===== src/rtl/noc_flit_pkg.sv =====
// Shared flit definitions for the local ejector: flit type encoding, widths,
// destination field positions and ejector state encoding.
package noc_flit_pkg;

  localparam int unsigned FLIT_W = 34;
  localparam int unsigned DATA_W = 32;

  localparam int unsigned DEST_X_MSB = 31;
  localparam int unsigned DEST_X_LSB = 28;
  localparam int unsigned DEST_Y_MSB = 27;
  localparam int unsigned DEST_Y_LSB = 24;

  typedef enum logic [1:0] {
    PAYLOAD = 2'b00,
    HEADER  = 2'b01,
    LAST    = 2'b10,
    SINGLE  = 2'b11
  } flit_type_t;

  typedef enum logic [1:0] {
    ST_IDLE,
    ST_BODY,
    ST_DROP
  } ej_state_t;

  typedef struct packed {
    logic [DATA_W-1:0] data;
    logic              sop;
    logic              eop;
    logic              err;
  } eject_word_t;

  localparam int unsigned WORD_W = $bits(eject_word_t);

endpackage


===== src/rtl/noc_sync_fifo.sv =====
// Synchronous FIFO with registered storage, count-based full/empty flags and
// synchronous active-high reset that also clears the storage.
module noc_sync_fifo #(
  parameter int unsigned WIDTH = 35,
  parameter int unsigned DEPTH = 4
) (
  input  logic             clk,
  input  logic             rst,
  input  logic             push,
  input  logic [WIDTH-1:0] din,
  output logic             full,
  input  logic             pop,
  output logic [WIDTH-1:0] dout,
  output logic             empty
);

  localparam int unsigned AW = (DEPTH > 1) ? $clog2(DEPTH) : 1;

  logic [WIDTH-1:0] mem [DEPTH];
  logic [AW-1:0]    wr_ptr;
  logic [AW-1:0]    rd_ptr;
  logic [AW:0]      count;
  logic             do_push;
  logic             do_pop;

  assign full    = (count == (AW+1)'(DEPTH));
  assign empty   = (count == '0);
  assign do_push = push && !full;
  assign do_pop  = pop && !empty;
  assign dout    = mem[rd_ptr];

  // Pointers wrap naturally because DEPTH is a power of two.
  always_ff @(posedge clk) begin
    if (rst) begin
      wr_ptr <= '0;
      rd_ptr <= '0;
      count  <= '0;
      for (int unsigned i = 0; i < DEPTH; i++) begin
        mem[i] <= '0;
      end
    end else begin
      if (do_push) begin
        mem[wr_ptr] <= din;
        wr_ptr      <= wr_ptr + 1'b1;
      end
      if (do_pop) begin
        rd_ptr <= rd_ptr + 1'b1;
      end
      if (do_push && !do_pop) begin
        count <= count + 1'b1;
      end else if (do_pop && !do_push) begin
        count <= count - 1'b1;
      end
    end
  end

endmodule


===== src/rtl/noc_local_ejector.sv =====
// Receive-side endpoint of the router local port: framing check FSM, output FIFO,
// packet/error counters. Optional destination check enabled by EJECT_DEST_CHECK_EN.
module noc_local_ejector
  import noc_flit_pkg::*;
#(
  parameter int unsigned FLIT_W = 34,
  parameter int unsigned DEPTH  = 4,
  parameter int unsigned XADDR  = 0,
  parameter int unsigned YADDR  = 0
) (
  input  logic              clk,
  input  logic              rst,
  input  logic [FLIT_W-1:0] local_out_flit_i,
  input  logic              local_out_valid_i,
  output logic              local_out_ready_o,
  output logic [31:0]       core_data_o,
  output logic              core_sop_o,
  output logic              core_eop_o,
  output logic              core_err_o,
  output logic              core_valid_o,
  input  logic              core_ready_i,
  output logic [15:0]       pkt_count_o,
  output logic [7:0]        err_count_o
);

`ifdef EJECT_DEST_CHECK_EN
  localparam bit DEST_CHECK = 1'b1;
`else
  localparam bit DEST_CHECK = 1'b0;
`endif

  localparam logic [3:0] LOCAL_X = 4'(XADDR);
  localparam logic [3:0] LOCAL_Y = 4'(YADDR);

  ej_state_t         state_q, state_d;
  flit_type_t        ftype;
  logic [DATA_W-1:0] fdata;
  logic              take;
  logic              misroute;
  logic              push;
  logic              err_inc;
  logic              full;
  logic              empty;
  logic              pop;
  eject_word_t       wr_word;
  eject_word_t       rd_word;

  assign ftype    = flit_type_t'(local_out_flit_i[FLIT_W-1 -: 2]);
  assign fdata    = local_out_flit_i[DATA_W-1:0];
  assign take     = local_out_valid_i && local_out_ready_o;
  assign misroute = DEST_CHECK &&
                    ((fdata[DEST_X_MSB:DEST_X_LSB] != LOCAL_X) ||
                     (fdata[DEST_Y_MSB:DEST_Y_LSB] != LOCAL_Y));

  always_ff @(posedge clk) begin
    if (rst) begin
      state_q <= ST_IDLE;
    end else begin
      state_q <= state_d;
    end
  end

  // A misrouted start flit aborts any open packet with a single error count.
  always_comb begin
    state_d      = state_q;
    push         = 1'b0;
    err_inc      = 1'b0;
    wr_word      = '0;
    wr_word.data = fdata;
    if (take) begin
      unique case (ftype)
        HEADER, SINGLE: begin
          if (misroute) begin
            err_inc = 1'b1;
            state_d = (ftype == HEADER) ? ST_DROP : ST_IDLE;
          end else begin
            push        = 1'b1;
            wr_word.sop = 1'b1;
            wr_word.eop = (ftype == SINGLE);
            wr_word.err = (state_q == ST_BODY);
            err_inc     = (state_q == ST_BODY);
            state_d     = (ftype == HEADER) ? ST_BODY : ST_IDLE;
          end
        end
        PAYLOAD, LAST: begin
          unique case (state_q)
            ST_BODY: begin
              push        = 1'b1;
              wr_word.eop = (ftype == LAST);
              if (ftype == LAST) state_d = ST_IDLE;
            end
            ST_DROP: begin
              if (ftype == LAST) state_d = ST_IDLE;
            end
            default: err_inc = 1'b1;
          endcase
        end
      endcase
    end
  end

  noc_sync_fifo #(
    .WIDTH (WORD_W),
    .DEPTH (DEPTH)
  ) u_fifo (
    .clk   (clk),
    .rst   (rst),
    .push  (push),
    .din   (wr_word),
    .full  (full),
    .pop   (pop),
    .dout  (rd_word),
    .empty (empty)
  );

  assign local_out_ready_o = !full;
  assign core_valid_o      = !empty;
  assign pop               = core_valid_o && core_ready_i;
  assign core_data_o       = rd_word.data;
  assign core_sop_o        = rd_word.sop;
  assign core_eop_o        = rd_word.eop;
  assign core_err_o        = rd_word.err;

  always_ff @(posedge clk) begin
    if (rst) begin
      pkt_count_o <= '0;
      err_count_o <= '0;
    end else begin
      if (pop && rd_word.eop) begin
        pkt_count_o <= pkt_count_o + 16'd1;
      end
      if (err_inc && (err_count_o != '1)) begin
        err_count_o <= err_count_o + 8'd1;
      end
    end
  end

endmodule

===== config.mk =====
export PLATFORM = ihp-sg13g2
export DESIGN_NAME = noc_local_ejector
export DESIGN_NICKNAME = d
export VERILOG_FILES = /design/src/rtl/noc_flit_pkg.sv /design/src/rtl/noc_sync_fifo.sv /design/src/rtl/noc_local_ejector.sv
export SDC_FILE = /design/constraint.sdc
export NUM_CORES = 1
export LEC_CHECK = 0
export BUFFER_PORTS_ARGS = -buffer_cell sg13g2_buf_2
export CELL_PAD_IN_SITES_DETAIL_PLACEMENT = 1
export CELL_PAD_IN_SITES_GLOBAL_PLACEMENT = 1
export CORE_ASPECT_RATIO = 1.1
export CORE_UTILIZATION = 45
export CTS_BUF_LIST = sg13g2_buf_16
export CTS_CLUSTER_SIZE = 7
export DETAILED_ROUTE_END_ITERATION = 10
export GPL_TIMING_DRIVEN = 0
export PLACE_DENSITY_LB_ADDON = 0.1
export SKIP_CTS_REPAIR_TIMING = 1
export SYNTH_ARGS = -nofsm -noshare
export SYNTH_HDL_FRONTEND = slang
export SYNTH_SLANG_ARGS = --single-unit

===== constraint.sdc =====
create_clock -name clk -period 2.25 [get_ports clk]
set_input_delay 0.5625 -clock clk [delete_from_list [all_inputs] [get_ports clk]]
set_output_delay 0.5625 -clock clk [all_outputs]
set_load 0.01 [all_outputs]

[Yosys cells after proc, flatten, opt, wreduce, memory -nomap -nowiden]
Memory sizes are Yosys's and may differ from the RTL's. A register that Yosys moved wholly into a read port is not among the register bits.
Cells that the tools add are included.
Word-level totals
  flip-flop bits (word level): 33
  RAM bits: 140
  bits of input ports: 38
  output and inout port bits: 61
  logic and storage cells: 69
  memories kept: 1
Operators by class
  add/sub/neg operators: 6
  equal/unequal tests: 9
  muxes and demuxes: 27
  reduce and logical (&&, ||, !) cells: 20
Memories
  u_fifo.mem: depth 4, bits a word 35, read ports 1, clocked after Yosys merged registers in 1, write ports 4, RTL line noc_sync_fifo.sv:19  | logic [WIDTH-1:0] mem [DEPTH];
Operators with widths (number)
  $mux 35: 1
  $reduce_or 35->1: 1
  $add 16x1->16 const B: 1
  $mux 1: 14
  $mux 2: 5
  $mux 3: 3
  $add 8x1->8 const B: 1
  $logic_and 1x1->1: 8
  $ne 8x8->1 const B: 1
  $eq 2x2->1 const B: 3
  $pmux 1 s2: 3
  $reduce_or 2->1: 3
  $add 2x1->2 const B: 2
  $eq 2x1->1 const B: 2
  $logic_not 1->1: 4
  $ne 2x2->1 const B: 2
  $pmux 2 s2: 1
  $add 3x1->3 const B: 1
  $eq 3x3->1 const B: 1
  $logic_not 3->1: 1
  $reduce_and 3->1: 1
  $sub 3x1->3 const B: 1
  $logic_not 2->1: 1
  $reduce_bool 2->1: 1

[Longest topological paths before layout]
Gate-level depths: netlist (run 1).
  word-level depth: 10
  gate-level depth with buffers: 8
  mapped depth without buffers: 4

[Cells and area by module]
A second synthesis (run 1) with hierarchy kept.
Unflattened totals
  cell total of the unflattened synthesis: 787
  area, all modules: 15974.0 um2
By module, submodules not included
  noc_sync_fifo: times used 1, cells each 640, area each 13531.8 um2, sequential area each 7299.3 um2
  noc_local_ejector: times used 1, cells each 147, area each 2442.2 um2, sequential area each 1224.7 um2

[Least setup slack after synthesis (run 1)]
OpenSTA, ideal clock, no wires.
  path type: input to register
  from: input core_ready_i
  to: register pkt_count_o[15]
  library setup time: 122 ps
  arrival: 1335 ps
  data required time: 2128 ps
  setup slack: 794 ps
  stages: 6
  path buffers: 2
  cells stage by stage: buf_4 -> and4_1 -> nand4_1 -> buf_2 -> nor4_1 -> mux2_1
Between the ends
  longest elaborated chain between the ends: 2
RTL lines
  start, declared: RTL line noc_local_ejector.sv:21  | input logic core_ready_i,
  $logic_and 1x1->1: RTL line noc_local_ejector.sv:118  | assign pop = core_valid_o && core_ready_i;
  $logic_and 1x1->1: RTL line noc_local_ejector.sv:129  | if (pop && rd_word.eop) begin
  end signal, assigned: RTL line noc_local_ejector.sv:130  | pkt_count_o <= pkt_count_o + 16'd1;
  end, declared: RTL line noc_local_ejector.sv:22  | output logic [15:0] pkt_count_o,
No other way between the ends.
A chain may end at the register's enable or synchronous reset.

==> results of run 1 <==
==> flip-flops by register name, indices dropped and copies added (netlist names), named ones only <==
name / flops
u_fifo.mem: 140
pkt_count_o: 16
err_count_o: 8
u_fifo.count: 3
u_fifo.rd_ptr: 2
u_fifo.wr_ptr: 2
state_q: 1
==> cells in the final DEF (no fill, tap or decap), drive strengths merged, types with 6 or more instances in the layout <==
cell type and count:
nor2b 153, inv 25, buf 267, nand4 9, mux4 35, o21ai 40, and4 6, or3 6
mux2 120, a21oi 14, nand3 46, nor2 24, dfrbpq 174, tiehi 174, nand2 42
==> worst paths after layout <==
| kind | from | endpoint | slack (ns) | cells after the start |
|---|---|---|---|---|
| hold / removal | u_fifo.mem[3][3] | u_fifo.mem[3][3] | 0.30 | 2 |
| hold reg to reg | u_fifo.mem[3][3] | u_fifo.mem[3][3] | 0.30 | 2 |
| setup / recovery | flop | core_data_o[9] | 0.1 | 5 |
| setup reg to reg | u_fifo.count[0] | u_fifo.mem[1][13] | 0.50 | 9 |
==> worst max-delay path, cell delays in order (launching register included) <==
cell and delay [ns]:
dfrbpq_1 0.21, buf_16 0.10, buf_2 0.12, buf_1 0.41, mux4_1 0.35, buf_2 0.10
==> per-layer routing <==
layer	GRT usage	wire length, um	vias up
Metal5	0	22	-
Metal4	0	459	4
Metal3	0.143	15400	80
Metal2	0.249	20400	2945
Metal1	-	-	3496
==> report_power, final <==
group	total (mW)	internal [mW]	switching (mW)
Sequential	4.32	4.30	0.0275
Combinational	0.635	0.345	0.289
Clock	4.40	3.17	1.23
Total	9.36	7.81	1.54
==> cell usage after synthesis, types with 3 or more instances <==
library cell	number	area share
a21o_1	3	0.0023
a21oi_1	12	0.0066
a221oi_1	3	0.0026
and2_1	5	0.0027
and4_1	6	0.0053
buf_1	32	0.014
buf_16	7	0.019
buf_2	13	0.0071
buf_4	10	0.0088
buf_8	7	0.010
dfrbpq_1	174	0.52
inv_1	11	0.0036
mux2_1	120	0.13
mux4_1	35	0.081
nand2_1	42	0.018
nand3_1	46	0.025
nand4_1	9	0.0059
nor2_1	22	0.0097
nor2b_1	153	0.084
nor3_1	3	0.0016
o21ai_1	40	0.022
or3_1	6	0.0046
xor2_1	4	0.0035
==> layout make-up <==
cell class	instances	area, um2	share of cell area
tie	174	1260	0.0591
clock inverter	14	76.2	0.00357
timing repair buffer	149	1260	0.0588
sequential	174	8520	0.399
inverter	11	59.9	0.00280
multi-input combinational	528	6970	0.327
buffer	69	978	0.0458
clock buffer	49	2220	0.104
==> stage by stage <==
step | area, um2 | std cells | utilization
global placement | 18700 | 1052 | 0.521
floorplan | 17800 | 956 | -
detailed placement | 19100 | 1105 | 0.531
finish | 21400 | 1168 | 0.595
global route | 21400 | 1168 | 0.595
CTS | 21400 | 1168 | 0.595
==> cell families after synthesis <==
logic type	count (synthesis)	synth area share
AND/OR/NAND/NOR	307	0.169
AO/OA/AOI/OAI	60	0.0352
other	1	0.000439
multiplexers	155	0.212
flip-flops	174	0.515
XOR/XNOR	6	0.00527
buffers and inverters	80	0.0627
==> flow_summary.ini, run 1 <==
[outcome]
status = finished with violations
violations = fanout limit

[route]
firstDrtPassIters = 4
routed-via-count = 6525
via_per_inst = 5.59
wl_per_cell_um = 31.0
ant_nets = 0
finalWirelength_um = 36200
drtIter0Drc = 325
route.detailed.drc = 0

[pwr]
power_density_nw_per_um2 = 438
power.leakage_nw = 955
ir_drop_v = 0.00679
total_power_mw = 9.36

[layout]
nets = 1194
nFillCells = 2176
syn2layout_area_growth_pct = 29.1
drive_gt1_frac = 0.162
antenna_cells = 0

[synthesis]
synth.distinct_cells = 36
ys_seq_area_frac = 0.515
synth_seq_cells = 174
ys.flop_type = dfrbpq_1
avgSynthCellArea_um2 = 21.1
syn_area_um2 = 16500
ys_warn_count = 1
synthCells = 783

[floorplanning]
rows = 52
die_w_um = 218
io_pins = 99
tap_cells = 0
core_area_um2 = 35900
die_area_um2 = 51400
die_h_um = 236
start_util = 0.461

[clock_tree]
path_clk_slew_ns = 0.02
insertion_delay_ns = 0.29
cts_buffers = 49
cts_tree = built
cts.sink_count = 174
h-tree-depth = 5
root_buffer = buf_16
cts.path.max_buffers = 3

[sta]
fin_crit_sh = 0.956
rsz0062_at_grt = no
slew_viol_final = 0
setup_tns_ns = 0
worst_slew_pin_slew_ns = 0.488
max_clock_freq_ghz = 0.465
worst_slew_margin_rel = 0.805
drv_fanout = 1
fin_ws_ns = 0.0990
whs_ns = 0.295
final-setup-viol-count = 0
finalClockSkew_ns = 0.00476
hold_violations = 0
fin_crit_ns = 2.15

[placed_design]
numPortBuffers = 96
dp_slack_ns = 0.119
dp_hpwl_um = 26900
routabilityCongestion = 0.484

[worst_setup_path]
crit_arrival_ns = 1.59
crit_path_end_kind = output pin
cp-start-kind = flop
critPathKind = reg2out
crit_fanout = 8
cp.required_ns = 1.69

[global_routing]
grt_pass1_wl_um = 54500
grt_max_degree = 17
grt_pass1_vias = 7163
track_usage = 0.0950
grt.overflow.total = 0
antenna_found_initial = 0

[min_path]
min_path_type = reg2reg

[run]
max_cap_violations = 0
(Power assumes the default switching activity.)
==> run 2: changes to the inputs <==
- clock period: 2.25 -> 2.1 ns (I/O delays scaled with it)
==> run 2 against run 1 <==
Net effect: the run still ends with fanout limit unresolved; utilization is essentially flat; routed wire length grew 0.10%; die area is the same; non-clock buffer count is the same; via count shrank 0.38%; sequential power grew 7.2%; worst setup slack gained 0.046 ns; first-iteration DRC count shrank 12%; clock skew is essentially flat; count of clock-buffer cells in the layout is the same; worst hold slack is the same; cell area is essentially flat; critical path type unchanged; largest power group unchanged.
==> flow_summary.ini, run 2 (synthesis results as in run 1) <==
[worst_setup_path]
crit_path_end_kind = output pin
critPathKind = reg2out
cp_slowest_stage_delay_ns = 0.29
worstPathCellList = buf_2 -> buf_1 -> buf_1 -> mux4_1 -> buf_2
crit_fanout = 8
cp.required_ns = 1.57
cp-start-kind = flop
crit_slowest_cell = buf_1
crit_arrival_ns = 1.43
r2r_slack_ns = 0.36

[route]
routed-via-count = 6500
via_per_inst = 5.57
route.detailed.drc = 0
finalWirelength_um = 36300
ant_nets = 0
firstDrtPassIters = 4
drtIter0Drc = 285
wl_per_cell_um = 31.0

[floorplanning]
tap_cells = 0
io_pins = 99
rows = 52
start_util = 0.461
core_area_um2 = 35900
die_h_um = 236
die_w_um = 218
die_area_um2 = 51400

[global_routing]
antenna_found_initial = 0
grt_max_degree = 17
grt.overflow.total = 0
grt_pass1_wl_um = 54500
track_usage = 0.0950
grt_pass1_vias = 7163

[clock_tree]
cts_tree = built
root_buffer = buf_16
h-tree-depth = 5
insertion_delay_ns = 0.29
path_clk_slew_ns = 0.02
cts_buffers = 49
cts.path.max_buffers = 3
cts.sink_count = 174

[pwr]
power.leakage_nw = 955
ir_drop_v = 0.00727
power_density_nw_per_um2 = 469

[sta]
max_clock_freq_ghz = 0.512
fin_crit_ns = 1.95
worst_slew_margin_rel = 0.867
worst_slew_pin_slew_ns = 0.333
hold_violations = 0
final-setup-viol-count = 0
drv_fanout = 1
finalClockSkew_ns = 0.00519
fin_crit_sh = 0.931
slew_viol_final = 0
rsz0062_at_grt = no
whs_ns = 0.295

[layout]
drive_gt1_frac = 0.164
antenna_cells = 0
finalNonFillerCells = 1168
regMostFlops = u_fifo.mem
syn2layout_area_growth_pct = 29.1
seqCellArea_um2 = 8520
nets = 1194
largest_register_ffs = 140
layout_common_cells = dfrbpq_1, tiehi, nor2b_1
multi_input_area_um2 = 6970
nFillCells = 2175
reg.largest.list = u_fifo.mem: 140 flops, pkt_count_o: 16 flops, err_count_o: 8 flops

[placed_design]
dp_hpwl_um = 26900
numPortBuffers = 96
routabilityCongestion = 0.484
dp_cells = 1105

[min_path]
min_path_type = reg2reg

[run]
max_cap_violations = 0

[outcome]
violations = fanout limit
status = finished with violations
run 2: worst max-delay path: cells and delay by family, from the launching register on:
kind / cells / cell delay (ns)
flops: 1 / 0.17
mux: 1 / 0.24
buf+inv: 4 / 0.72
run 2: where the power goes:
| group | internal [mW] | switching [mW] |
|---|---|---|
| Sequential | 4.60 | 0.0295 |
| Combinational | 0.369 | 0.310 |
| Clock | 3.40 | 1.31 |
| Total | 8.37 | 1.65 |
run 2: layer usage:
| metal | vias up | global-route usage | wire [um] |
|---|---|---|---|
| Metal5 | - | 0 | 0 |
| Metal1 | 3493 | - | - |
| Metal4 | 0 | 0 | 386 |
| Metal3 | 66 | 0.143 | 15400 |
| Metal2 | 2941 | 0.249 | 20400 |
run 2: area by class of cell:
| cell class | instances | area share |
|---|---|---|
| inverter | 11 | 0.00280 |
| clock buffer | 49 | 0.104 |
| tie | 174 | 0.0591 |
| buffer | 69 | 0.0458 |
| multi-input combinational | 528 | 0.326 |
| sequential | 174 | 0.399 |
| timing repair buffer | 149 | 0.0590 |
| clock inverter | 14 | 0.00357 |
run 2: stage by stage:
step	power, mW	util	instance area [um2]	TNS, ns	setup slack, ns
after global placement	5.31	0.521	18700	0	0.478
final	10.0	0.596	21400	0	0.145
after detailed placement	5.34	0.531	19100	0	0.00660
after floorplan	5.13	-	17800	0	0.681
after CTS	10.1	0.595	21400	-0.398	-0.0519
after global routing	10.3	0.596	21400	0	0.0253
run 2: final timing paths:
kind	from	end	cells after the start
setup / recovery	flop	core_data_o[21]	5
hold reg to reg	u_fifo.mem[3][3]	u_fifo.mem[3][3]	2
setup reg to reg	u_fifo.count[0]	u_fifo.mem[1][13]	9
hold / removal	u_fifo.mem[3][3]	u_fifo.mem[3][3]	2
